==> config.mk <==
export PLATFORM = ihp-sg13g2
export DESIGN_NAME = exec_controller
export DESIGN_NICKNAME = d
export VERILOG_FILES = /design/src/rtl/exec_controller.sv
export SDC_FILE = /design/constraint.sdc
export NUM_CORES = 1
export LEC_CHECK = 0
export BUFFER_PORTS_ARGS = -buffer_cell sg13g2_buf_2
export CAP_MARGIN = 0
export CORE_MARGIN = 25
export CORE_UTILIZATION = 30
export CTS_CLUSTER_SIZE = 6
export DETAILED_ROUTE_END_ITERATION = 7
export PLACE_DENSITY = 0.59
export SYNTH_ARGS = -nofsm -noshare
export SYNTH_HDL_FRONTEND = slang
export SYNTH_SLANG_ARGS = --single-unit
export TNS_END_PERCENT = 20
==> constraint.sdc <==
create_clock -name CLK -period 0.9 [get_ports CLK]
set_input_delay 0.135 -clock CLK [delete_from_list [all_inputs] [get_ports CLK]]
set_output_delay 0.135 -clock CLK [all_outputs]
set_load 0.01 [all_outputs]
==> src/rtl/exec_controller.sv <==
// Multi-cycle instruction sequencer: latches an instruction on a synchronized
// EXECUTE rise and steps T0..T3, driving bus, register-file and ALU controls.
module exec_controller #(
    parameter int SYNC_STAGES = 2
) (
    input  logic       CLK,
    input  logic       RST,
    input  logic       EXECUTE,
    input  logic [9:0] INSTR,
    output logic [1:0] TIME,
    output logic       DONE,
    output logic       EXT_OE,
    output logic       REG_OE,
    output logic       G_OE,
    output logic       RIN,
    output logic [2:0] WADDR,
    output logic [2:0] RADDR,
    output logic       AIN,
    output logic       GIN,
    output logic [3:0] ALU_OP
);

    typedef enum logic [1:0] {
        T0 = 2'd0,
        T1 = 2'd1,
        T2 = 2'd2,
        T3 = 2'd3
    } step_t;

    localparam logic [3:0] OP_LOAD = 4'd0;
    localparam logic [3:0] OP_COPY = 4'd1;

    step_t                  state_r;
    step_t                  state_next_s;
    logic [9:0]             ir_r;
    logic [SYNC_STAGES-1:0] sync_r;
    logic [SYNC_STAGES-1:0] fill_r;
    logic                   prev_r;
    logic                   sync_out_s;
    logic                   filled_s;
    logic                   rise_s;
    logic                   start_s;
    logic                   is_alu_s;
    logic [3:0]             op_s;
    logic [2:0]             rx_s;
    logic [2:0]             ry_s;

    assign sync_out_s = sync_r[SYNC_STAGES-1];
    assign filled_s   = fill_r[SYNC_STAGES-1];
    assign rise_s     = sync_out_s & ~prev_r;
    assign start_s    = rise_s & (state_r == T0);

    assign op_s     = ir_r[9:6];
    assign rx_s     = ir_r[5:3];
    assign ry_s     = ir_r[2:0];
    assign is_alu_s = (op_s >= 4'd2) && (op_s <= 4'd5);

    assign TIME = state_r;

    // EXECUTE synchronizer and edge detector. The previous-value flop is held
    // at 1 until the synchronizer has refilled after reset, so a button held
    // through reset never looks like a fresh rise.
    always_ff @(posedge CLK or posedge RST) begin
        if (RST) begin
            sync_r <= '0;
            fill_r <= '0;
            prev_r <= 1'b1;
        end else begin
            sync_r <= {sync_r[SYNC_STAGES-2:0], EXECUTE};
            fill_r <= {fill_r[SYNC_STAGES-2:0], 1'b1};
            prev_r <= filled_s ? sync_out_s : 1'b1;
        end
    end

    // Timestep register and instruction register.
    always_ff @(posedge CLK or posedge RST) begin
        if (RST) begin
            state_r <= T0;
            ir_r    <= 10'd0;
        end else begin
            state_r <= state_next_s;
            if (start_s) begin
                ir_r <= INSTR;
            end else begin
                ir_r <= ir_r;
            end
        end
    end

    // Next-step selection; every instruction ends by returning to T0.
    always_comb begin
        state_next_s = state_r;
        case (state_r)
            T0: begin
                if (start_s) begin
                    state_next_s = T1;
                end else begin
                    state_next_s = T0;
                end
            end
            T1: begin
                if (is_alu_s) begin
                    state_next_s = T2;
                end else begin
                    state_next_s = T0;
                end
            end
            T2:      state_next_s = T3;
            T3:      state_next_s = T0;
            default: state_next_s = T0;
        endcase
    end

    // Moore control outputs decoded from the current step and IR.
    always_comb begin
        DONE   = 1'b0;
        EXT_OE = 1'b0;
        REG_OE = 1'b0;
        G_OE   = 1'b0;
        RIN    = 1'b0;
        WADDR  = 3'd0;
        RADDR  = 3'd0;
        AIN    = 1'b0;
        GIN    = 1'b0;
        ALU_OP = op_s;
        case (state_r)
            T0: begin
                RADDR = ry_s;
            end
            T1: begin
                if (op_s == OP_LOAD) begin
                    EXT_OE = 1'b1;
                    RIN    = 1'b1;
                    WADDR  = rx_s;
                    DONE   = 1'b1;
                end else if (op_s == OP_COPY) begin
                    RADDR  = ry_s;
                    REG_OE = 1'b1;
                    RIN    = 1'b1;
                    WADDR  = rx_s;
                    DONE   = 1'b1;
                end else if (is_alu_s) begin
                    RADDR  = rx_s;
                    REG_OE = 1'b1;
                    AIN    = 1'b1;
                end else begin
                    DONE = 1'b1;
                end
            end
            T2: begin
                if (is_alu_s) begin
                    RADDR  = ry_s;
                    REG_OE = 1'b1;
                    GIN    = 1'b1;
                end else begin
                    RADDR = 3'd0;
                end
            end
            T3: begin
                if (is_alu_s) begin
                    G_OE  = 1'b1;
                    RIN   = 1'b1;
                    WADDR = rx_s;
                    DONE  = 1'b1;
                end else begin
                    DONE = 1'b0;
                end
            end
            default: begin
                DONE = 1'b0;
            end
        endcase
    end

endmodule

# Word level (Yosys, flattened, before mapping)
# Index checks and enable logic that the tools add are counted.
# totals
regBits	17
out_inout_bits	19
word_cells	47
input_bits	13
# classes
eq_ne	4
n_lt_le_gt_ge	2
mux	30
n_reduce_logical	3
bitwise_logic	3
# op_table
operator	n
two-way mux 3 bit	6
two-way mux 1 bit	17
case mux 3 bit (3 select lines)	1
case mux 2 bit (4 select lines)	1
case mux 1 bit (2 select lines)	3
case mux 3 bit (2 select lines)	1
equality test 2 bit (second input constant)	2
equality test 4 x 1 -> 1 bit (second input constant)	1
>= comparator 4 x 2 -> 1 bit (second input constant)	1
less-or-equal comparator 4 x 3 -> 1 bit (second input constant)	1
logical NOT 4 bit	1
AND 1 bit	2
equality test 2 x 1 -> 1 bit (second input constant)	1
logical NOT 2 bit	1
two-way mux 2 bit	1
logical AND 1 bit	1
NOT 1 bit	1

# Logic depth before layout (Yosys ltp)
# Gate-level depths: netlist of run 1.
# depth
word_depth	6
mapped_depth	5
mapped_depth_nobuf	4

# Worst setup path before layout of run 1
# Ideal clock, no wire load.
# synth_timing
path_kind	register to output
start	register state_r[1], in the netlist TIME[1]
end	output RADDR[0]
t_arrival_ns	0.812
n_path_buf	1
path_slack_ns	-0.047
path_stages_with_launch	6
cell_sequence	dfrbpq_1 > buf_16 > nand2b_1 > mux2_2 > o21ai_1 > a21o_1
# synth_between
elab_chain_cells	2
word_cells_on_any_way	4
classes_between	eq/ne (2); mux (1); reduce/logical (1)
# synth_lines
element	line_no	source
from (decl)	33	step_t state_r;
from (signal assigned)	81	state_r <= state_next_s;
equality test 2 bit, or another cell as far along	126	case (state_r)
case mux 3 bit (3 select lines) (*)	126	
to (decl)	17	output logic [2:0] RADDR,
# Every way passes the cells marked *; elsewhere a longest branch is shown, timed or not.

# Worst setup path in the final report of run 1
# layout_timing
start	register state_r[1], in the netlist TIME[1]
end	output RADDR[1]
# Same word-level chain as after synthesis.

==> flow_results.org, run 1 <==
** Status
- Status :: finished, violations left
- The final reports fail on negative setup slack.

** Power and ir drop
- After layout, the design draws a total of 3.17 mW.
- Internal power of the cells :: 2.31 mW
- Switch share :: 0.272
- Leakage power figure :: 188 nW
- Power spread over the standard cell area amounts to 1520 nW/um^2.
- Of the total power, combinational logic draws 0.399.
- NetSw :: 0.863 mW
- The share of total power dissipated in the clock network is 0.124.
- The share of total power dissipated in sequential elements is 0.477.
- Maximum vdd drop :: 16.6 mV

** Critical path
- STA puts the critical path data required time at 0.76 ns.
- Largest stage delay on the critical path :: 0.19 ns
- Crit Path Category :: reg2out
- STA classifies the critical path endpoint as an output pin.
- Along the worst path, the maximum fanout reaches 3.
- Traced cell by cell, the critical path runs through nand2b_1 -> mux2_2 -> o21ai_1 -> a21o_1 -> buf_2.
- Crit path max-delay cell type :: sg13g2_dfrbpq_2
- Launching element type of the critical path :: flip-flop
- Together, buffers and inverters on the worst path number 1.
- Setup slack on the worst reg-to-reg path comes out at -0.05 ns.
- For the worst setup path, the data arrival time is 1.02 ns.
- The kind of cell with the highest combined delay along the critical path is compound AO/OA/AOI/OAI gates.

** GRT
- The number of global-route vias before repair is 766.
- For this run, the total global-route usage over all layers was measured as 0.0322.
- Global routing finished with a remaining overflow of 0.
- Entering global routing, the biggest net connects 9 pins.
- The number of antenna violations at the first check in global routing was 0.
- The first global-routing pass estimated 5380 um of wire.

** Final layout
- Filler Cells Inserted :: 310
- After routing the design area is 2080 sq um.
- Relative to the synthesized area, the layout overhead comes to 32.1%.
- Fraction of final layout cells with drive strength greater than 1 :: 0.450
- In the final design database the tool counted 141 nets.
- Antenna diode count :: 0

** Die
- The die is 123 um tall.
- 32 I/O pins were placed.
- Effective utilization at floorplan :: 0.322
- Number of tap cells inserted :: 0
- The floorplan has 18 rows.
- Core Footprint :: 4900 sq um
- From left edge to right edge, the die measures 123 um.
- The floorplan step defined a die boundary enclosing 15000 sq um.

** Placed design
- Detailed placement ended at an HPWL of 2770 um.
- Input and output buffers added on the ports amount to 31.
- Final weighted congestion of routability-driven global placement :: 0.490
- Instance area at placement :: 1910 sq um

** Synth
- The cell area that synthesis handed to floorplanning was 1580 sq um.
- Library cells used by synthesis :: 26
- Area share of the largest cell type after synthesis :: 0.528
- By area the synthesized netlist is led by sg13g2_dfrbpq_1 (53%), sg13g2_mux2_1 (11%), sg13g2_and2_1 (4.6%).
- Summed over all instances, the cell type with the most area after synthesis is sg13g2_dfrbpq_1.
- Counting flops and latches in the post-synthesis netlist gives 17.
- Sequential share of the synthesized area :: 0.528
- Counting every net in the synthesized netlist gives 90.
- Dividing the synthesized area by the synthesized cell count gives 20.5 sq um.
- For this run, the number of Yosys warnings is 1.
- Number of instances in the synthesized netlist :: 77

** Route
- Final routed wirelength across all metal layers :: 3400 um
- The first TritonRoute pass finished after 3 iterations.
- In the routed layout, each cell is associated on average with a via count of 5.28.
- After detailed routing, the average wire length per cell comes to 26.3 um.
- In the routed design, unresolved DRC markers number 0.
- Post-DRT Antenna Nets :: 0
- Routed vias :: 681
- DRC violation total after the first TritonRoute iteration :: 10

** Clock tree
- CTS built an H-tree with a depth of 2.
- Root cell of the clock tree :: sg13g2_buf_4
- Largest buffer count on any clock path :: 2
- Clock-pin slew was measured on the worst setup and hold paths at 0.04 ns.
- Clock sink count :: 17
- TritonCTS built the clock tree.
- The clock reaches the later pin of the worst-skew pair after 0.18 ns.
- TritonCTS created 5 clock buffers.

** Timing
- Number of max-slew violations in the final report :: 0
- Crit path time final :: 1.15 ns
- Highest achievable clock rate :: 868 MHz
- After routing, the total negative slack on setup checks comes to -2.63 ns.
- Worst clock skew :: 0.00514 ns
- Max-fanout violation count :: 0
- Worst relative slew slack :: 0.907
- Worst slack on hold paths :: 0.0393 ns
- Part of the cycle the worst path needs :: 1.28
- The hold violation total from the final report is 0.
- Total of endpoints with negative setup slack in the final report :: 23
- Setup repair after global routing could not meet its margin everywhere.
- Worst Slack Setup Final :: -0.252 ns
- Worst-Margin Slew :: 0.233 ns

** Min path
- The worst hold path belongs to the class in2reg.

** Run
- Max-cap violations in this run came to 0.
==> path summary, 6_finish.rpt <==
kind | endpoint | start | depth (start not counted)
max in group asynchronous | TIME[0] | RST | 3
max reg2reg | ir_r[2] | TIME[1] | 6
min in group asynchronous | fill_r[0] | RST | 2
min | sync_r[0] | EXECUTE | 1
max | RADDR[1] | TIME[1] | 5
min reg2reg | sync_r[1] | sync_r[0] | 0
==> power by group through the flow <==
stage | registers [mW] | clock network, mW | logic [mW]
2_1_floorplan | 1.50 | 0 | 0.773
3_3_place_gp | 1.51 | 0 | 1.15
3_5_place_dp | 1.51 | 0 | 1.16
4_1_cts | 1.52 | 0.405 | 1.29
5_1_grt | 1.54 | 0.443 | 1.39
6_report | 1.51 | 0.393 | 1.27
==> registers in the layout, summed over array words and instances (netlist names) <==
signal / flops
TIME: 2
sync_r: 2
ir_r: 10
fill_r: 2
prev_r: 1
==> placed cells by master, fill, tap and decap left out, types with 2 or more instances in the layout <==
master and count:
sg13g2_buf_2 34, sg13g2_dfrbpq_1 12, sg13g2_buf_1 12, sg13g2_mux2_1 10, sg13g2_and2_1 8, sg13g2_buf_4 6, sg13g2_dfrbpq_2 5, sg13g2_inv_1 5
sg13g2_nor3_2 4, sg13g2_nand2b_1 4, sg13g2_a21o_1 4, sg13g2_buf_8 4, sg13g2_nor2_1 3, sg13g2_xnor2_1 2, sg13g2_nor2b_1 2, sg13g2_o21ai_1 2
==> logic make-up (layout without fill, tap and decap cells) <==
| kind of cell | after synthesis | after routing | share of synthesized area |
|---|---|---|---|
| buf+inv | 9 | 61 | 0.0839 |
| simple gates | 28 | 28 | 0.170 |
| other cells | 1 | 1 | 0.00460 |
| compound gates | 8 | 8 | 0.0586 |
| mux | 11 | 11 | 0.128 |
| flops | 17 | 17 | 0.528 |
| xor+xnor | 3 | 3 | 0.0276 |
==> layer usage <==
layer | global-route usage | routed length [um] | vias to the layer above
Metal1 | - | - | 372
Metal2 | 0.0776 | 1910 | 307
Metal3 | 0.0538 | 1470 | 2
Metal4 | 0 | 10 | 0
Metal5 | 0 | 0 | -
==> metrics by stage <==
| step | utilization | instances | worst slack [ns] |
|---|---|---|---|
| 4_1_cts | 0.426 | 129 | -0.276 |
| 3_5_place_dp | 0.390 | 119 | -0.0781 |
| 2_1_floorplan | - | 77 | -0.00913 |
| 5_1_grt | 0.426 | 129 | -0.321 |
| 6_report | 0.426 | 129 | -0.252 |
| 3_3_place_gp | 0.390 | 119 | -0.0885 |
==> cell type report <==
type	count	area (sq um)	area share
multi-input combinational	50	631	0.303
clock buffer	5	72.6	0.0348
inverter	2	10.9	0.00522
tie	1	7.26	0.00348
clock inverter	3	16.3	0.00783
timing repair buffer	51	504	0.242
sequential	17	842	0.404
==> worst register-to-register path, stage by stage (launching register included) <==
cell and delay [ns]:
sg13g2_dfrbpq_2 0.19, sg13g2_buf_1 0.08, sg13g2_buf_1 0.07, sg13g2_nor2_1 0.07
sg13g2_and3_2 0.17, sg13g2_buf_8 0.10, sg13g2_mux2_1 0.15
==> cells in the mapped netlist <==
library cell,count
sg13g2_a21o_1,4
sg13g2_a21oi_1,1
sg13g2_a221oi_1,1
sg13g2_and2_1,8
sg13g2_and3_2,1
sg13g2_buf_1,4
sg13g2_buf_16,1
sg13g2_buf_8,2
sg13g2_dfrbpq_1,17
sg13g2_inv_1,2
sg13g2_mux2_1,10
sg13g2_mux2_2,1
sg13g2_nand2_1,1
sg13g2_nand2b_1,4
sg13g2_nand2b_2,1
sg13g2_nand3b_1,1
sg13g2_nor2_1,4
sg13g2_nor2b_1,2
sg13g2_nor2b_2,1
sg13g2_nor3_1,3
sg13g2_nor3_2,1
sg13g2_o21ai_1,2
sg13g2_or2_1,1
sg13g2_tiehi,1
sg13g2_xnor2_1,2
sg13g2_xor2_1,1
==> timing repair <==
item,in CTS,in global routing
hold buffers,0,0
pin swaps,10,2
setup buffers,2,0
endpoints found under the hold margin,0,0
resized for setup,14,0
endpoints found under the setup margin,13,24
Note: power is estimated with default switching activity, not from simulation.
==> inputs of run 2 (changes only) <==
==> constraint.sdc (replaced) <==
create_clock -name CLK -period 0.9 [get_ports CLK]
set_input_delay 0.135 -clock CLK [delete_from_list [all_inputs] [get_ports CLK]]
set_output_delay 0.135 -clock CLK [all_outputs]
set_load 0.1 [all_outputs]
==> run 2 against run 1 <==
The flow still finishes with violations (negative setup slack). Worst hold slack worse by 0.0015 ns. Global-route usage up 0.072 points. Non-clock buffer count up 8. Sequential power about the same. Core utilization up 11 points. Final cell count up 6.2%. Combinational power up 130%. Register-to-register slack about the same. Die area unchanged. First-iteration DRC count rose to 3.2 times the previous value. Clock skew down 0.0023 ns. Largest cell class is now buffers.
==> flow_results.org, run 2 (synthesis results as in run 1) <==
** Route
- Highest signal layer in the routed design :: Metal4
- Final routed wirelength across all metal layers :: 3490 um (+2.7%)
- The starting DRC count in detailed routing came to 32 (+22).
- The routed wirelength normalized by instance count came to 25.4 um (-3.3%).
- Post-DRT Antenna Nets :: 0 (unchanged)
- The remaining design rule violation count was 0 (unchanged).
- DRT Metal2 WL :: 1900 um (-0.78%)
- Total Metal4 wirelength after detailed routing :: 11 um (+10%)
- Initial DRT Pass Iterations :: 4 (+1)
- Routed length on Metal3 :: 1580 um (+7.2%)
- Via-to-Cell Ratio :: 5.22 (-1.1%)
- The count of vias placed by the detailed router came to 715 (+5.0%).

** Timing
- The total negative slack for setup checks is -3.82 ns (-1.19 ns).
- The normalized max-slew margin came to 0.912 (+0.00514).
- The hold violation total from the final report is 0 (unchanged).
- Part of the cycle the worst path needs :: 1.36 (+0.0823)
- Setup repair after global routing could not meet its margin everywhere.
- The maximum clock skew at final layout came to 0.00283 ns (-0.00231 ns).
- The smallest setup slack after layout was -0.326 ns (-0.0741 ns).
- Number of max-slew violations in the final report :: 0 (unchanged)
- Highest achievable clock rate :: 815 MHz (-6.0%)
- Worst-Margin Slew :: 0.220 ns (-0.0129 ns)
- Max-fanout violation count :: 0 (unchanged)
- The number of setup violations in the final report is 23 (unchanged).
- The minimum clock period after layout came to 1.23 ns (+0.0741 ns).

** GRT
- The largest net degree at the start of global routing came to 9 (unchanged).
- Antenna violations before repair :: 0 (unchanged)
- Wire length of the first global-routing pass :: 5410 um (+0.67%)
- The number of global-route vias before repair was 773 (+0.91%).
- The aggregate global routing overflow came to 0 (unchanged).
- The total global routing track utilization came to 0.0329 (+0.000719).

** Power and ir drop
- Leakage power figure :: 176 nW (-6.3%)
- Total power per unit cell area :: 1870 nW/um^2 (+23%)
- The worst voltage drop across the vdd grid is 14.8 mV (-11%).

** Die
- The I/O pin count came to 32 (unchanged).
- The starting utilization of the core area came to 0.322 (unchanged).
- Core Footprint :: 4900 sq um (unchanged)
- Die width :: 123 um (unchanged)
- Die span in y :: 123 um (unchanged)
- Number of tap cells inserted :: 0 (unchanged)
- The total die area was 15000 sq um (unchanged).
- Number of cell rows :: 18 (unchanged)

** Critical path
- Data required time at the worst endpoint :: 0.76 ns (about the same)
- STA classifies the critical path endpoint as an output pin.
- The maximum fanout encountered on the critical timing path is 4 (+1).
- CP Data Arrival Time :: 1.09 ns (+0.07 ns)
- Launching element type of the critical path :: flip-flop
- By startpoint and endpoint, the worst setup path is classified as reg2out.

** Final layout
- Commonest cells after routing, fill and taps aside :: sg13g2_buf_2 (24), sg13g2_buf_1 (17), sg13g2_buf_16 (13)
- Leaving out fill and tap cells, the most frequent cell in the layout is sg13g2_buf_2.
- The total of fill cells in the finished design was 264 (-15%).
- From synthesis to final layout, the design area changed by 65.2%.
- The register area was 842 sq um (unchanged).
- ir_r holds more flip-flops than any other register.
- The number of diodes added for antenna fixing came to 0 (unchanged).
- The number of flip-flops under the largest register name is 10 (unchanged).
- Fraction of final layout cells with drive strength greater than 1 :: 0.489 (+0.0394)
- The total non-filler cell area in the finished layout is 2610 sq um (+25%).
- Number of nets in the final layout :: 149 (+5.7%)
- The area taken by multi-input logic gates is 628 sq um (-0.57%).

** Clock tree
- TritonCTS built the clock tree.
- Largest buffer count on any clock path :: 2 (unchanged)
- The clock transition time at the flip-flop clock pins of the worst setup and hold paths was 0.04 ns (about the same).
- The tree is rooted in a sg13g2_buf_4.
- The H-tree depth came to 2 (unchanged).
- Clock sink count :: 17 (unchanged)
- Clock insertion delay at the later pin of the skew report :: 0.18 ns (about the same)
- The number of buffers created by CTS was 5 (unchanged).

** Placed design
- Final weighted congestion of routability-driven global placement :: 0.504 (+3.0%)
- Instance area at placement :: 2450 sq um (+28%)
- The detailed placer's ending HPWL was 2850 um (+2.8%).
- The number of I/O port buffers came to 31 (unchanged).

** Status
- The run finished, with violations left.
- The final reports fail on negative setup slack.

** Run
- The number of maximum-capacitance violations was 0 (unchanged).

** Min path
- Path category of the worst min-delay check :: in2reg
[run 2: path summary, 6_finish.rpt]
| path | cells after the start | start | slack (ns) | to |
|---|---|---|---|---|
| max | 5 | TIME[1] | -0.33 | RADDR[0] |
| min | 1 | EXECUTE | 0.04 | sync_r[0] |
| min reg2reg | 0 | fill_r[0] | 0.20 | fill_r[1] |
| max reg2reg | 6 | TIME[1] | -0.04 | ir_r[3] |
| max in group asynchronous | 3 | RST | 0.44 | ir_r[6] |
| min in group asynchronous | 2 | RST | 0.20 | ir_r[2] |
[run 2: report_power, final]
group / switching, mW / internal [mW]
logic: 1.60 / 1.36
registers: 0.142 / 1.39
clock network: 0.178 / 0.214
total: 1.92 / 2.96
[run 2: per-layer routing]
layer / track usage / up-vias
Metal5: 0 / -
Metal4: 0 / 0
Metal3: 0.0541 / 4
Metal2: 0.0805 / 324
Metal1: - / 387
[run 2: what timing repair did]
item,in CTS,in global routing
cloned,0,0
setup endpoints to repair,27,28
resized for setup,14,3
hold buffers,0,0
hold endpoints to repair,0,0
setup buffers,2,0
pin swaps,7,3
[run 2: worst max-delay path, stage by stage (launching register included)]
cell and delay [ns]:
sg13g2_dfrbpq_2 0.20, sg13g2_nand2b_1 0.11, sg13g2_mux2_2 0.15, sg13g2_o21ai_1 0.17, sg13g2_a21o_2 0.18, sg13g2_buf_16 0.09
[run 2: metrics by stage]
step / power, mW / setup WS, ns / cells / hold WS (ns) / util
after floorplan: 3.28 / -0.811 / 77 / 0.167 / -
final: 4.88 / -0.326 / 137 / 0.0378 / 0.532
after CTS: 4.88 / -0.335 / 137 / 0.0307 / 0.529
after global routing: 5.09 / -0.400 / 137 / 0.0279 / 0.532
after global placement: 4.39 / -0.118 / 127 / 0.185 / 0.500
after detailed placement: 4.41 / -0.141 / 127 / 0.189 / 0.500
[run 2: final cells by class]
cell class / count / share of cell area
Multi-Input combinational cell: 50 / 0.241
Inverter: 2 / 0.00418
Sequential cell: 17 / 0.323
Tie cell: 1 / 0.00278
Clock inverter: 3 / 0.00626
Clock buffer: 5 / 0.0278
Timing Repair Buffer: 59 / 0.395
==> inputs of run 3 (changes only) <==
- CORE_AREA: default -> 25 25 88 91
- CORE_MARGIN: 25 -> default
- CORE_UTILIZATION: 30 -> default
- DIE_AREA: default -> 0 0 113 116
- PLACE_DENSITY: 0.59 -> 0.74
- RECOVER_POWER: default -> 25
==> run 3 against run 2 <==
The run still ends with negative setup slack unresolved. Core utilization increased by 11 points. Sequential share of layout area increased by 0.16 points. Global-route usage increased by 0.71 points. Fmax decreased by 0.56%. Clock skew increased by 0.00078 ns. Critical path type unchanged. Cell area decreased by 0.70%. Highest routed layer unchanged. Via count increased by 3.2%. Worst hold slack got worse by 0.0059 ns. First-iteration DRC count increased by 25%. Critical endpoint is now RADDR[1]. Sequential power about the same. Worst setup slack got worse by 0.0069 ns. Final cell count decreased by 0.73%.
==> flow_results.org, run 3 (synthesis results as in run 1) <==
** Status
- The flow ran to the end, but the final reports show violations.
- The checks that failed: negative setup slack.

** Clock tree
- In this run the clock root is driven by a sg13g2_buf_2.
- Register clock-pin slew on the reported worst setup and hold paths :: 0.06 ns (+0.02 ns)
- The total number of clock tree sinks was 17 (unchanged).
- The maximum root-to-sink buffer count is 2 (unchanged).
- TritonCTS clock tree :: built
- Clock insertion delay at the later pin of the skew report :: 0.18 ns (about the same)
- H-tree levels :: 2 (unchanged)
- The number of buffers created by CTS was 5 (unchanged).
- The hold-fix buffer count after cts came to 0 (unchanged).

** Critical path
- The delay of the slowest cell on the worst path is 0.21 ns (about the same).
- Worst Path Max Fanout :: 5 (+1)
- CP cell instances :: nand2b_1 -> mux2_2 -> o21ai_1 -> a21o_2 -> buf_16
- Data required time at the worst endpoint :: 0.76 ns (about the same)
- The arrival time at the worst endpoint came to 1.10 ns (about the same).
- STA classifies the critical path startpoint as a flip-flop.
- The slowest stage of the critical path belongs to the cell sg13g2_dfrbpq_2.
- Crit Path Category :: reg2out
- STA classifies the critical path endpoint as an output pin.

** Final layout
- The number of standard cells in the final layout excluding fillers was 136 (-0.73%).
- Ranked by flip-flop count, first place goes to ir_r.
- The number of flip-flops under the largest register name is 10 (unchanged).
- Layout overhead on the synthesized area :: 64.0%
- Antenna diode count :: 0 (unchanged)
- Fraction of final layout cells with drive strength greater than 1 :: 0.456 (-0.0332)
- Post-Route Utilization :: 0.646 (+0.113)
- Commonest cells after routing, fill and taps aside :: sg13g2_buf_2 (25), sg13g2_buf_1 (18), sg13g2_dfrbpq_1 (13), sg13g2_buf_16 (13), sg13g2_mux2_1 (10)
- The library cell used most frequently in the layout, excluding fill and tap cells, is sg13g2_buf_2.
- The final net count came to 148 (-0.67%).

** Timing
- Crit path time final :: 1.23 ns (+0.00693 ns)
- Total negative setup slack :: -3.53 ns (+0.284 ns)
- Total of endpoints with negative setup slack in the final report :: 13 (-43%)
- The final worst-path cycle share is 1.37 (+0.00770).
- Worst clock skew :: 0.00361 ns (+0.000780 ns)
- Worst Slack Setup Final :: -0.333 ns (-0.00693 ns)
- The number of max-fanout violations in the final report was 0 (unchanged).
- Worst-Margin Slew :: 0.219 ns (-0.00121 ns)
- Worst relative slew slack :: 0.913 (about the same)
- Unrepaired setup endpoints after global routing :: true
- The hold violation total from the final report came to 0 (unchanged).
- The timing-limited maximum frequency came to 811 MHz (-0.56%).
- The number of max-slew violations in the final report was 0 (unchanged).

** Power and ir drop
- Internal power of the cells :: 2.89 mW (-2.2%)
- The power share of the combinational group was 0.624 (+0.018).
- The power share of the sequential group was 0.315 (+0.002).
- Total power per unit cell area :: 1870 nW/um^2 (about the same)
- The switching fraction of total power was 0.403 (+0.00850).
- The clock share of power came to 0.061 (-0.019).
- Maximum vdd drop :: 33.1 mV (+120%)
- The leakage power of the design was 122 nW (-30%).
- NetSw :: 1.95 mW (+1.4%)

** Route
- Routed length on Metal3 :: 1260 um (-20%)
- Final routed wirelength across all metal layers :: 3620 um (+3.8%)
- DRC violation total after the first TritonRoute iteration :: 40 (+25%)
- The count of vias placed by the detailed router came to 738 (+3.2%).
- Post-DRT Antenna Nets :: 0 (unchanged)
- DRT Metal2 WL :: 2290 um (+20%)
- Highest signal layer in the routed design :: Metal4
- The total Metal4 wirelength after detailed routing is 71 um (+550%).
- The via count normalized by instance count was 5.43 (+4.0%).
- Count of unresolved DRC violations after routing :: 0 (unchanged)
- The number of search-and-repair iterations in the first detailed-routing pass is 4 (unchanged).
- Routed len/inst :: 26.6 um (+4.6%)

** GRT
- Largest net degree at the start of global routing :: 9 (unchanged)
- Antenna violations before repair :: 0 (unchanged)
- Sum of overflow across all layers after global routing :: 0 (unchanged)
- Tot GR Track Use :: 0.0401 (+0.00713)
- The global-route wire length before repair came to 5440 um (+0.54%).
- Number of global-route vias before repair :: 752 (-2.7%)

** Die
- Number of cell rows :: 17 (-1)
- Number of tap cells inserted :: 0 (unchanged)
- Core Footprint :: 4010 sq um (-18%)
- I/O pin count :: 32 (unchanged)
- Area enclosed by the die boundary :: 13100 sq um (-13%)
- Effective utilization at floorplan :: 0.394 (+0.0714)
- The horizontal die dimension is 113 um (-7.8%).
- The y dimension of the die came to 116 um (-5.3%).

** Run
- Number of maximum-capacitance violations :: 0 (unchanged)

** Placed design
- Placement Setup Slack :: -0.138 ns (+0.00254 ns)
- The number of I/O port buffers came to 31 (unchanged).
- Final weighted congestion of routability-driven global placement :: 0.487 (-3.4%)
- The count of placed standard cells including taps was 124 (-2.4%).
- The detailed placer's ending HPWL came to 2950 um (+3.4%).

** Min path
- Path category of the worst min-delay check :: in2reg
[run 3: changes by cell type in the layout (fill, tap and decap cells not counted)]
cell	change
sg13g2_nor2_2	-2
sg13g2_buf_4	-5
sg13g2_buf_1	+1
sg13g2_dfrbpq_2	-1
sg13g2_buf_2	+1
sg13g2_nor2_1	+2
sg13g2_dfrbpq_1	+1
sg13g2_buf_8	+2
[run 3: timing repair]
action | 4_1_cts | 5_1_grt
setup buffers | 2 | 2
endpoints found under the setup margin | 18 | 29
pin swaps | 7 | 4
gates resized for setup | 13 | 5
[run 3: through the flow]
| step | hold slack, ns | instance area (sq um) | power, mW |
|---|---|---|---|
| 2_1_floorplan | 0.167 | 1590 | 3.28 |
| 3_5_place_dp | 0.192 | 2430 | 4.40 |
| 6_report | 0.0318 | 2590 | 4.84 |
| 5_1_grt | 0.00964 | 2590 | 5.04 |
| 3_3_place_gp | 0.185 | 2430 | 4.34 |
| 4_1_cts | 0.0247 | 2540 | 4.76 |
[run 3: path summary, 6_finish.rpt]
path / from / endpoint / slack, ns / cells after the start
min: EXECUTE / sync_r[0] / 0.03 / 1
max: TIME[1] / RADDR[1] / -0.33 / 5
min in group asynchronous: RST / sync_r[0] / 0.23 / 2
max reg2reg: TIME[1] / ir_r[3] / 0 / 5
min reg2reg: fill_r[0] / fill_r[1] / 0.21 / 0
max in group asynchronous: RST / ir_r[6] / 0.39 / 3
[run 3: worst max-delay path, delay by kind of cell, from the launching register on]
kind                   cells  cell delay (ns)
multiplexers               1             0.15
AND/OR/NAND/NOR            1             0.11
buffers and inverters      1             0.10
flip-flops                 1             0.21
AO/OA/AOI/OAI              2             0.35
[run 3: area by class of cell]
class / count / area (sq um)
clock buffers: 5 / 45.4
clock inverters: 3 / 16.3
fillers: 187 / 1420
inverters: 2 / 10.9
multi-input cells: 50 / 621
flip-flops and latches: 17 / 840
tie cells: 1 / 7.26
repair buffers: 58 / 1050
[run 3: per-layer routing]
metal	track usage	vias to the layer above
Metal1	-	383
Metal2	0.114	339
Metal3	0.0524	16
Metal4	0	0
Metal5	0	-
[run 3: power by group through the flow]
stage / logic, mW / clock network (mW) / registers, mW
finish: 3.02 / 0.295 / 1.53
global route: 3.15 / 0.333 / 1.56
CTS: 2.94 / 0.297 / 1.52
detailed placement: 2.86 / 0 / 1.53
global placement: 2.82 / 0 / 1.52
floorplan: 1.68 / 0 / 1.60
